===== src/rtl/sample_iterator.sv =====
`default_nettype none
// ============================================================================
// Module   : sample_iterator
// Purpose  : Walks every step-aligned sample of a triangle's bounding box in
//            raster order, one sample per cycle, stalling upstream via halt.
// Revision : 1.0
// ============================================================================
module sample_iterator #(
    parameter int SIGFIG = 24,
    parameter int RADIX  = 10,
    parameter int VERTS  = 3,
    parameter int AXIS   = 3,
    parameter int COLORS = 3
) (
    input  logic                                 clk,
    input  logic                                 rst,
    input  logic signed [VERTS*AXIS*SIGFIG-1:0]  tri_R13S,
    input  logic        [COLORS*SIGFIG-1:0]      color_R13U,
    input  logic signed [2*2*SIGFIG-1:0]         box_R13S,
    input  logic                                 validTri_R13H,
    input  logic        [3:0]                    subSample_RnnnnU,
    output logic                                 halt_RnnnnH,
    output logic signed [VERTS*AXIS*SIGFIG-1:0]  tri_R14S,
    output logic        [COLORS*SIGFIG-1:0]      color_R14U,
    output logic signed [2*SIGFIG-1:0]           sample_R14S,
    output logic                                 validSamp_R14H
);

    typedef enum logic [0:0] {
        WAIT = 1'b0,
        TEST = 1'b1
    } state_t;

    state_t                               state_q;
    logic signed [VERTS*AXIS*SIGFIG-1:0]  tri_q;
    logic        [COLORS*SIGFIG-1:0]      color_q;
    logic signed [SIGFIG-1:0]             llx_q;
    logic signed [SIGFIG-1:0]             urx_q;
    logic signed [SIGFIG-1:0]             ury_q;
    logic signed [SIGFIG-1:0]             x_q;
    logic signed [SIGFIG-1:0]             y_q;
    logic        [SIGFIG-1:0]             step_q;
    logic                                 valid_q;

    logic        [SIGFIG-1:0]             step_d;
    logic signed [SIGFIG-1:0]             x_d;
    logic signed [SIGFIG-1:0]             y_d;

    logic signed [SIGFIG-1:0]             w_in_llx;
    logic signed [SIGFIG-1:0]             w_in_lly;
    logic signed [SIGFIG-1:0]             w_in_urx;
    logic signed [SIGFIG-1:0]             w_in_ury;
    logic signed [SIGFIG:0]               w_next_x;
    logic signed [SIGFIG:0]               w_next_y;
    logic signed [SIGFIG:0]               w_urx_ext;
    logic signed [SIGFIG:0]               w_ury_ext;
    logic                                 w_x_over;
    logic                                 w_y_over;
    logic                                 w_last;
    logic                                 w_box_ok;
    logic                                 w_capture;

    assign w_in_llx = box_R13S[SIGFIG-1:0];
    assign w_in_lly = box_R13S[2*SIGFIG-1:SIGFIG];
    assign w_in_urx = box_R13S[3*SIGFIG-1:2*SIGFIG];
    assign w_in_ury = box_R13S[4*SIGFIG-1:3*SIGFIG];

    // One extra bit keeps x+step from wrapping past the upper-right corner.
    assign w_next_x  = {x_q[SIGFIG-1], x_q} + {1'b0, step_q};
    assign w_next_y  = {y_q[SIGFIG-1], y_q} + {1'b0, step_q};
    assign w_urx_ext = {urx_q[SIGFIG-1], urx_q};
    assign w_ury_ext = {ury_q[SIGFIG-1], ury_q};

    assign w_x_over  = w_next_x > w_urx_ext;
    assign w_y_over  = w_next_y > w_ury_ext;
    assign w_last    = w_x_over && w_y_over;

    assign halt_RnnnnH = (state_q == TEST) && !w_last;

    assign w_box_ok  = (w_in_llx <= w_in_urx) && (w_in_lly <= w_in_ury);
    assign w_capture = validTri_R13H && !halt_RnnnnH && w_box_ok;

    always_comb begin
        step_d = SIGFIG'(1) << RADIX;
        case (subSample_RnnnnU)
            4'b1000: step_d = SIGFIG'(1) << RADIX;
            4'b0100: step_d = SIGFIG'(1) << (RADIX - 1);
            4'b0010: step_d = SIGFIG'(1) << (RADIX - 2);
            4'b0001: step_d = SIGFIG'(1) << (RADIX - 3);
            default: step_d = SIGFIG'(1) << RADIX;
        endcase
    end

    always_comb begin
        x_d = w_next_x[SIGFIG-1:0];
        y_d = y_q;
        if (w_x_over) begin
            x_d = llx_q;
            y_d = w_next_y[SIGFIG-1:0];
        end
    end

    always_ff @(posedge clk or posedge rst) begin
        if (rst) begin
            state_q <= WAIT;
            tri_q   <= '0;
            color_q <= '0;
            llx_q   <= '0;
            urx_q   <= '0;
            ury_q   <= '0;
            x_q     <= '0;
            y_q     <= '0;
            step_q  <= '0;
            valid_q <= 1'b0;
        end else if (w_capture) begin
            state_q <= TEST;
            tri_q   <= tri_R13S;
            color_q <= color_R13U;
            llx_q   <= w_in_llx;
            urx_q   <= w_in_urx;
            ury_q   <= w_in_ury;
            x_q     <= w_in_llx;
            y_q     <= w_in_lly;
            step_q  <= step_d;
            valid_q <= 1'b1;
        end else if (state_q == TEST) begin
            if (w_last) begin
                state_q <= WAIT;
                valid_q <= 1'b0;
            end else begin
                x_q <= x_d;
                y_q <= y_d;
            end
        end
    end

    assign tri_R14S       = tri_q;
    assign color_R14U     = color_q;
    assign sample_R14S    = {y_q, x_q};
    assign validSamp_R14H = valid_q;

endmodule
`default_nettype wire


===== config.mk =====
export PLATFORM = ihp-sg13g2
export DESIGN_NAME = sample_iterator
export DESIGN_NICKNAME = d
export VERILOG_FILES = /design/src/rtl/sample_iterator.sv
export SDC_FILE = /design/constraint.sdc
export NUM_CORES = 1
export LEC_CHECK = 0
export ABC_AREA = 1
export CAP_MARGIN = 20
export CORE_MARGIN = 18
export CORE_UTILIZATION = 40
export CTS_CLUSTER_DIAMETER = 80
export DETAILED_ROUTE_END_ITERATION = 10
export DONT_BUFFER_PORTS = 1
export GPL_ROUTABILITY_DRIVEN = 0
export PLACE_DENSITY = 0.66
export SYNTH_ARGS = -nofsm -noshare
export SYNTH_HDL_FRONTEND = slang
export SYNTH_SLANG_ARGS = --single-unit

===== constraint.sdc =====
create_clock -name clk -period 10.55 [get_ports clk]
set_clock_uncertainty 0.1 [all_clocks]
set_input_delay 0.5275 -clock clk [delete_from_list [all_inputs] [get_ports clk]]
set_output_delay 0.5275 -clock clk [all_outputs]
set_load 0.01 [all_outputs]

* After elaboration in Yosys (flattened, before gate mapping) *
Index checks and enable logic that the tools add are counted.

cells by class
  equal/unequal tests = 4
  reduce and logical (&&, ||, !) cells = 13
  add/subtract/negate cells = 2
  magnitude comparators = 4
  muxes and demuxes = 15

operators with widths
  kind                count
  $mux 24             8
  $add 25x24->25      2
  $gt 25x24->1        2
  $le 24x24->1        2
  $pmux 11 s3         1
  $mux 1              6
  $reduce_bool 2->1   3
  $logic_and 1x1->1   5
  $eq 4x1->1 const B  1
  $eq 4x2->1 const B  1
  $eq 4x3->1 const B  1
  $reduce_and 2->1    2
  $reduce_and 3->1    1
  $logic_not 1->1     2
  $ne 2x1->1 const B  1

word-level totals
  bits of input ports = 391
  register bits = 434
  logic and storage cells = 48

* Logic depth before layout (Yosys ltp) *
Gate-level depths: netlist (run 1).

  word-level depth = 10
  mapped depth = 33

* Least setup slack after synthesis (run 1) *
Ideal clock, no wire load.

  path type = register -> output
  from = register step_q[7]
  to = output port halt_RnnnnH
  stages on the path, launching flop included = 25
  path buffers = 5
  data required time = 9923 ps
  arrival = 2121 ps
  setup slack = 7802 ps
  path through = dfrbpq_1 buf_8 nand2_2 o21ai_1 nand2_2 nand3_1 nand3_1 nor3_2 nand3_1 buf_4 inv_2 nand3_1 buf_2 nor4_2 nand2_2 xnor2_1 a21oi_1 nand2_2 nand2_2 nand2_2 buf_8 nand2_2 nand2_2 inv_4 buf_2

on the way
  longest elaborated chain between the ends = 5
  elaborated cells between the ends (all ways) = 7

RTL lines
  element                            RTL line  text
  start: declaration                 42        logic [SIGFIG-1:0] step_q;
  start signal: assignment           124       step_q <= step_d;
  $add 25x24->25 (on tied branches)  69, 70
  $gt 25x24->1 (on tied branches)    74, 75
  $logic_and 1x1->1 *                76        assign w_last = w_x_over && w_y_over;
  $logic_not 1->1 *                  78        assign halt_RnnnnH = (state_q == TEST) && !w_last;
  $logic_and 1x1->1 *                78
  end: declaration                   22        output logic halt_RnnnnH,

Every way passes the cells marked *; elsewhere a longest branch is shown, timed or not.

* Worst setup path in the final report (run 1) *
  from = register y_q[7]
  to = register tri_q[143] (netlist: tri_R14S[143])

on the way
  longest elaborated chain between the ends = 8

RTL lines
  element                          RTL line  text
  start: declaration               41        logic signed [SIGFIG-1:0] y_q;
  start signal: assignment         123       y_q <= w_in_lly;
  start signal: assignment         132       y_q <= y_d;
  $add 25x24->25                   70        assign w_next_y = {y_q[SIGFIG-1], y_q} + {1'b0, step_q};
  $gt 25x24->1                     75        assign w_y_over = w_next_y > w_ury_ext;
  $logic_and 1x1->1                76
  $logic_not 1->1                  78
  $logic_and 1x1->1                78
  $logic_not 1->1                  81        assign w_capture = validTri_R13H && !halt_RnnnnH && w_box_ok;
  $logic_and 1x1->1 (2 in series)  81
  end signal: assignment           117       tri_q <= tri_R13S;
  end: declaration                 35        logic signed [VERTS*AXIS*SIGFIG-1:0] tri_q;

No other way between the ends.
A chain may end at the register's enable or synchronous reset.

==> results.toml, run 1 <==
[status]
status = "complete, no violations"

[die]
coreArea_um2 = 88030
ios = 729
start_util_pct = 40.65
row_count = 78
die_area_um2 = 112300
die_w_um = 335.1
die_height_um = 335.1
nWellTaps = 0

[power_and_ir_drop]
p_int_mw = 4.757
p_per_area_nw_per_um2 = 171.2
p_sw_share_pct = 26.63
seqPwrFrac_pct = 58.9
p_sw_mw = 1.728
power_frac_comb_pct = 19.0
pwr-share-clk_pct = 22.1
power.leakage_nw = 3404
ir_drop_v = 0.002081

[setup_path]
rr_worst_depth = 24
regToRegSetupSlack_ns = 6.02
r2r_end = "tri_R14S[143]$_DFFE_PP0P_"
crit_path_max_incr_delay_ns = 0.28
critPathMaxFanout = 8
cp-start-kind = "flop"
cp.required_ns = 10.61
slowest_stage = "nand4_1"
crit_family = "simple AND/OR/NAND/NOR gates"
r2r_start = "y_q[7]$_DFFE_PP0P_"
critical_path_class = "flop to flop"
end_kind = "flop"
crit_arrival_ns = 4.59
crit_chain = "nand2_2, o21ai_1, nand2_2, nand3_1, nand3_1, nor3_2, nand3_1, nor2b_2, nand2_2, nor3_2, nand4_1, xnor2_1, a21oi_2, a21oi_2, nand2_2, nand2_2, nand2_2, buf_1, buf_1, buf_1, buf_1, buf_1, buf_1, mux2_1"
cp_num_buf_inv = 6

[final_layout]
layout-drive-gt1-share_pct = 5.996
syn_to_final_growth_pct = 5.901
layout_commonest_cell = "dfrbpq_1"
post-route-util_pct = 43.05
finalNetCount = 2301
ff_latch_area_um2 = 20280
final_cell_mix = "dfrbpq_1, mux2_1, nand2_1"
layout.cells.non_filler = 1918
multi_input_area_um2 = 12220
fillCellCount = 5049
antennaDiodeCount = 0

[logic_synthesis]
synth_comb_area_leader = "multiplexers"
synth_cells = 1761
synth_warnings = 1
synth_xor_area_share_pct = 1.095
synth_nets = 2152
synth.ff_latch_count = 414
syn_avg_cell_area_um2 = 20.32
syn_area_um2 = 35790
synthFlopType = "dfrbpq_1"
synth-simple-area-share_pct = 11.94
synth_compound_area_share_pct = 6.308
synth_cell_types = 36
synthMuxAreaShare_pct = 14.80
yosysSeqAreaShare_pct = 56.67

[sta]
worst_slew_pin_slew_ns = 0.3417
hold_violations = 0
rsz0062_at_grt = "false"
slew_violations = 0
slew_headroom_pct = 86.37
drv_fanout = 0
setup_viol = 0
fin_setup_tns_ns = 0
max_freq_ghz = 0.2206
min_period_over_period_pct = 42.96
fin_crit_ns = 4.532

[routing]
wl_um = 87020
drt-initial-drc-count = 790
drt-vias-per-instance = 6.845
drtAntennaViolNets = 0
drc = 0
first_pass_iters = 5
avgRoutedWirePerCell_um = 45.37
via_count = 13130

[min_path]
hold_end = "ury_q[17]$_DFFE_PP0P_"
worstHoldStart = "ury_q[17]$_DFFE_PP0P_"
min_path_type = "flop to flop"
holdPathStages = 2

[run]
maxCapViolCount = 0

[global_routing]
overflow = 0
grt_pass1_vias = 13570
grt_use_total_pct = 9.747
grt_max_degree = 9
antenna_found_initial = 0
grt_first_pass_wirelength_um = 121000

[clocking]
root_buffer = "buf_16"
postCtsHoldBufs = 0
cts_tree = "done"
clk_pin_slew_ns = 0.02
clock_latency_ns = 0.29
numClockSinks = 414
h-tree-depth = 3
cts_setup_buffers = 0
clock_path_buffers = 3
cts_resized = 0
numCtsBuffers = 65

[placement]
dp_hpwl_um = 73770
io_buffers = 0
dp.cells = 1843
-- layout make-up --
type / count / share of cell area, %
multi-input cells: 1078 / 32.25
clock buffers: 70 / 8.263
clock inverters: 5 / 0.1005
repair buffers: 162 / 3.102
inverters: 189 / 2.772
flip-flops and latches: 414 / 53.51
-- registers in the layout, summed over array words and instances (netlist names), 4 cells and up --
name and flops:
color_R14U 72, llx_q 24, step_q 4, tri_R14S 216, urx_q 24, ury_q 24
x_q 24, y_q 24
-- per-layer routing --
layer / part of all wire [%] / global-route usage (%) / vias up / routed length (um)
Metal2: 51 / 22.90 / 6385 / 44550
Metal4: 1.9 / 0.1963 / 6 / 1680
Metal1: - / - / 6485 / -
Metal5: 0.046 / 0 / - / 40
Metal3: 47 / 16.51 / 252 / 40740
-- worst reg2reg max path: stages (launching register included) --
cell and delay (ns):
dfrbpq_1 0.27, nand2_2 0.10, o21ai_1 0.22, nand2_2 0.09, nand3_1 0.08, nand3_1 0.20, nor3_2 0.15, nand3_1 0.22
nor2b_2 0.12, nand2_2 0.10, nor3_2 0.14, nand4_1 0.28, xnor2_1 0.19, a21oi_2 0.10, a21oi_2 0.09, nand2_2 0.06
nand2_2 0.12, nand2_2 0.13, buf_1 0.24, buf_1 0.25, buf_1 0.22, buf_1 0.21, buf_1 0.25, buf_1 0.26
mux2_1 0.21
-- power by group through the flow --
stage | sequential [mW] | combinational, mW | clock (mW)
floorplan | 3.62 | 1.15 | 0
global placement | 3.85 | 1.20 | 0
detailed placement | 3.84 | 1.23 | 0
CTS | 3.84 | 1.23 | 1.44
global route | 3.89 | 1.37 | 1.49
finish | 3.82 | 1.23 | 1.43
-- worst max-delay path by stage --
| stage | startpoint | to | slack, ns | cells after the start |
|---|---|---|---|---|
| after floorplan | rst | color_R14U[0]$_DFFE_PP0P_ | 2.75 | 1 |
| after global routing | step_q[7]$_DFFE_PP0P_ | tri_R14S[143]$_DFFE_PP0P_ | 5.61 | 30 |
| after global placement | step_q[7]$_DFFE_PP0P_ | tri_R14S[130]$_DFFE_PP0P_ | 6.25 | 26 |
| final | y_q[7]$_DFFE_PP0P_ | tri_R14S[143]$_DFFE_PP0P_ | 6.02 | 24 |
| after CTS | step_q[7]$_DFFE_PP0P_ | tri_R14S[143]$_DFFE_PP0P_ | 6.01 | 26 |
| after detailed placement | step_q[7]$_DFFE_PP0P_ | tri_R14S[143]$_DFFE_PP0P_ | 6.03 | 26 |
-- logic make-up (layout without fill, tap and decap cells) --
kind of cell	after synthesis	count (layout)
buffers and inverters	269	426
AOI/OAI and AO/OA	237	237
xor gates and xnor gates	27	27
muxes	292	292
DFF	414	414
and+or+nand+nor	522	522
-- per-stage QoR --
stage / power [mW] / cell area [um^2] / hold WS [ns] / setup slack (ns)
6_report: 6.488 / 37900 / 0.1924 / 6.018
5_1_grt: 6.753 / 37900 / 0.1662 / 5.606
4_1_cts: 6.499 / 37900 / 0.1765 / 6.011
3_5_place_dp: 5.071 / 34730 / 0.1843 / 6.033
3_3_place_gp: 5.044 / 34730 / 0.1816 / 6.253
2_1_floorplan: 4.767 / 35790 / 0.1667 / 2.753
-- cell usage after synthesis, types with 15 or more instances --
master    instances  area share, %
nand2b_1         27           0.68
nor2b_1          15           0.38
buf_8            19            1.3
xnor2_1          18           0.73
nand3_1          56            1.4
nand2_2          21           0.64
inv_1           185            2.8
buf_16           32            4.1
buf_4            15           0.61
mux2_1          292             15
dfrbpq_1        414             57
o21ai_1         133            3.4
a22oi_1          44            1.3
nand2_1         260            5.3
a21oi_1          53            1.3
nor2_1           86            1.7
No activity file was read; power rests on OpenSTA's default activity.
==> inputs of run 2 (changes only) <==
ABC_AREA = 0   (was 1)
PLACE_DENSITY = 0.68   (was 0.66)
clock period = 3.7 ns   (was 10.55 ns; I/O delays follow)
==> run 2 against run 1 <==
Compared with the run above:
- fmax grew 32%
- critical path type unchanged
- clock power rose to 2.9 times the previous value
- core utilization is 5.9 points higher
- synthesized cell count rose by 6.5%
- power grew to 3.2 times the previous value
==> results.toml, run 2 <==
[status]
status = "complete, no violations"

[die]
die_height_um = 346.9
nWellTaps = 0
row_count = 82
die_w_um = 346.9
coreArea_um2 = 96260
start_util_pct = 40.16
die_area_um2 = 120300
ios = 729

[setup_path]
regToRegSetupSlack_ns = 0.26
critPathMaxFanout = 7
crit_arrival_ns = 3.51
critical_path_class = "flop to flop"
cp-start-kind = "flop"
cp.required_ns = 3.77
end_kind = "flop"

[sta]
fin_setup_tns_ns = 0
setup_viol = 0
slew_headroom_pct = 78.17
slew_violations = 0
worst_slew_pin_slew_ns = 0.5472
hold_violations = 0
setup_ws_ns = 0.2554
max_freq_ghz = 0.2903
fin_crit_ns = 3.445
min_period_over_period_pct = 93.10
drv_fanout = 0
rsz0062_at_grt = "false"

[clocking]
clock_latency_ns = 0.29
cts_tree = "done"
numCtsBuffers = 65
numClockSinks = 414
root_buffer = "buf_16"
h-tree-depth = 3
clk_pin_slew_ns = 0.02
clock_path_buffers = 3

[routing]
wl_um = 108900
drtAntennaViolNets = 0
drt-vias-per-instance = 7.201
drt-initial-drc-count = 1427
avgRoutedWirePerCell_um = 45.44
wl_metal2_um = 56790
drc = 0
wl_metal4_um = 6013
via_count = 17260
first_pass_iters = 5
wl_metal3_um = 45960

[logic_synthesis]
syn_avg_cell_area_um2 = 20.60
synth_most_common_cell = "dfrbpq_1"
yosysSeqAreaShare_pct = 52.47
synth_top_cell_by_area = "dfrbpq_1"
synth_xor_area_share_pct = 2.328
synth_comb_area_leader = "multiplexers"
synth.ff_latch_count = 414
synth-simple-area-share_pct = 12.60
synthFlopType = "dfrbpq_1"
synth_warnings = 1
yosys-top-cells-count = "dfrbpq_1, mux2_1, o21ai_1"
synth_nets = 2267
yosys-top-cells-area = "dfrbpq_1, mux2_1, o21ai_1"
synthMuxAreaShare_pct = 16.85
synth_cells = 1876
synth_top_area_share_pct = 52.47
synth_compound_area_share_pct = 7.381
synth_cell_types = 34
syn_area_um2 = 38650

[final_layout]
layout.cells.non_filler = 2397
largest_reg_flops = 216
antennaDiodeCount = 0
final_cell_mix = "dfrbpq_1, dlygate4sd3_1, mux2_1"
layout-drive-gt1-share_pct = 4.464
layout_commonest_cell = "dfrbpq_1"
syn_to_final_growth_pct = 21.97
finalNetCount = 2781

[run]
maxCapViolCount = 0

[power_and_ir_drop]
seqPwrFrac_pct = 53.7
p_per_area_nw_per_um2 = 436.1
p_sw_mw = 5.887
power.leakage_nw = 3528
p_int_mw = 14.67
pwr-share-clk_pct = 20.0
power_frac_comb_pct = 26.3
p_sw_share_pct = 28.63
ir_drop_v = 0.006832

[placement]
dp_slack_ns = -0.01655
io_buffers = 0
dp_hpwl_um = 80700
dp.cells = 1926

[min_path]
min_path_type = "input port to flop"

[global_routing]
grt_pass1_vias = 17240
overflow = 0
grt_max_degree = 9
antenna_found_initial = 1
grt_use_total_pct = 11.31
grt_first_pass_wirelength_um = 153400
-- run 2: power groups by stage --
stage	registers (mW)	logic, mW	clock network (mW)
floorplan	10.2	4.56	0
global placement	11.0	4.78	0
detailed placement	11.0	4.93	0
CTS	11.0	5.23	4.12
global route	11.2	5.86	4.29
finish	11.0	5.40	4.12
-- run 2: cells by family (layout without fill, tap and decap cells) --
family / after synthesis / count (layout)
muxes: 359 / 359
DFF: 414 / 414
buffers and inverters: 242 / 763
AOI/OAI and AO/OA: 271 / 271
xor gates and xnor gates: 62 / 62
and+or+nand+nor: 528 / 528
-- run 2: final cells by class --
class / count / area (um^2)
repair buffers: 612 / 8090
fillers: 5021 / 49110
clock inverters: 2 / 21.77
clock buffers: 72 / 3157
flip-flops and latches: 414 / 20280
inverters: 77 / 424.6
multi-input cells: 1220 / 15170
-- run 2: path summary, 6_finish.rpt --
check | start | end | cells after the start
max | step_q[9]$_DFFE_PP0P_ | step_q[9]$_DFFE_PP0P_ | 18
min | subSample_RnnnnU[0] | step_q[10]$_DFFE_PP0P_ | 5
max reg2reg | step_q[9]$_DFFE_PP0P_ | step_q[9]$_DFFE_PP0P_ | 18
min reg2reg | llx_q[9]$_DFFE_PP0P_ | llx_q[9]$_DFFE_PP0P_ | 2
max in group asynchronous | rst | color_R14U[49]$_DFFE_PP0P_ | 8
min in group asynchronous | rst | y_q[11]$_DFFE_PP0P_ | 2
-- run 2: routing by layer --
metal | share of wire, % | GRT usage [%]
Metal5 | 0.15 | 0
Metal2 | 52 | 28.36
Metal4 | 5.5 | 0.9054
Metal3 | 42 | 17.21
-- run 2: through the flow --
| step | util [%] | instance area (um^2) | total power, mW | hold WS, ns |
|---|---|---|---|---|
| after floorplan | - | 38660 | 14.73 | 0.1621 |
| after global placement | 38.92 | 37470 | 15.76 | 0.1721 |
| after detailed placement | 38.92 | 37470 | 15.91 | 0.1799 |
| after CTS | 48.89 | 47070 | 20.32 | 0.1032 |
| after global routing | 48.98 | 47150 | 21.36 | 0.1391 |
| final | 48.98 | 47150 | 20.56 | 0.1568 |
-- run 2: what timing repair did --
item | CTS | global route
setup buffers | 0 | 5
endpoints found under the hold margin | 414 | 0
gates resized for setup | 2 | 4
pin swaps | 0 | 1
hold buffers | 392 | 0
setup endpoints to repair | 24 | 94
-- run 2: critical path: stages, from the launching register on --
cell           delay [ns]
dfrbpq_1             0.23
buf_1                0.18
or3_1                0.14
and4_1               0.21
nand3_1              0.20
buf_1                0.12
nor4_1               0.26
nand4_1              0.19
and4_1               0.15
nor4_2               0.17
a221oi_1             0.13
nor2_2               0.11
a21oi_2              0.11
buf_8                0.11
buf_2                0.12
buf_1                0.15
nor4_2               0.15
dlygate4sd3_1        0.40
a21o_1               0.07
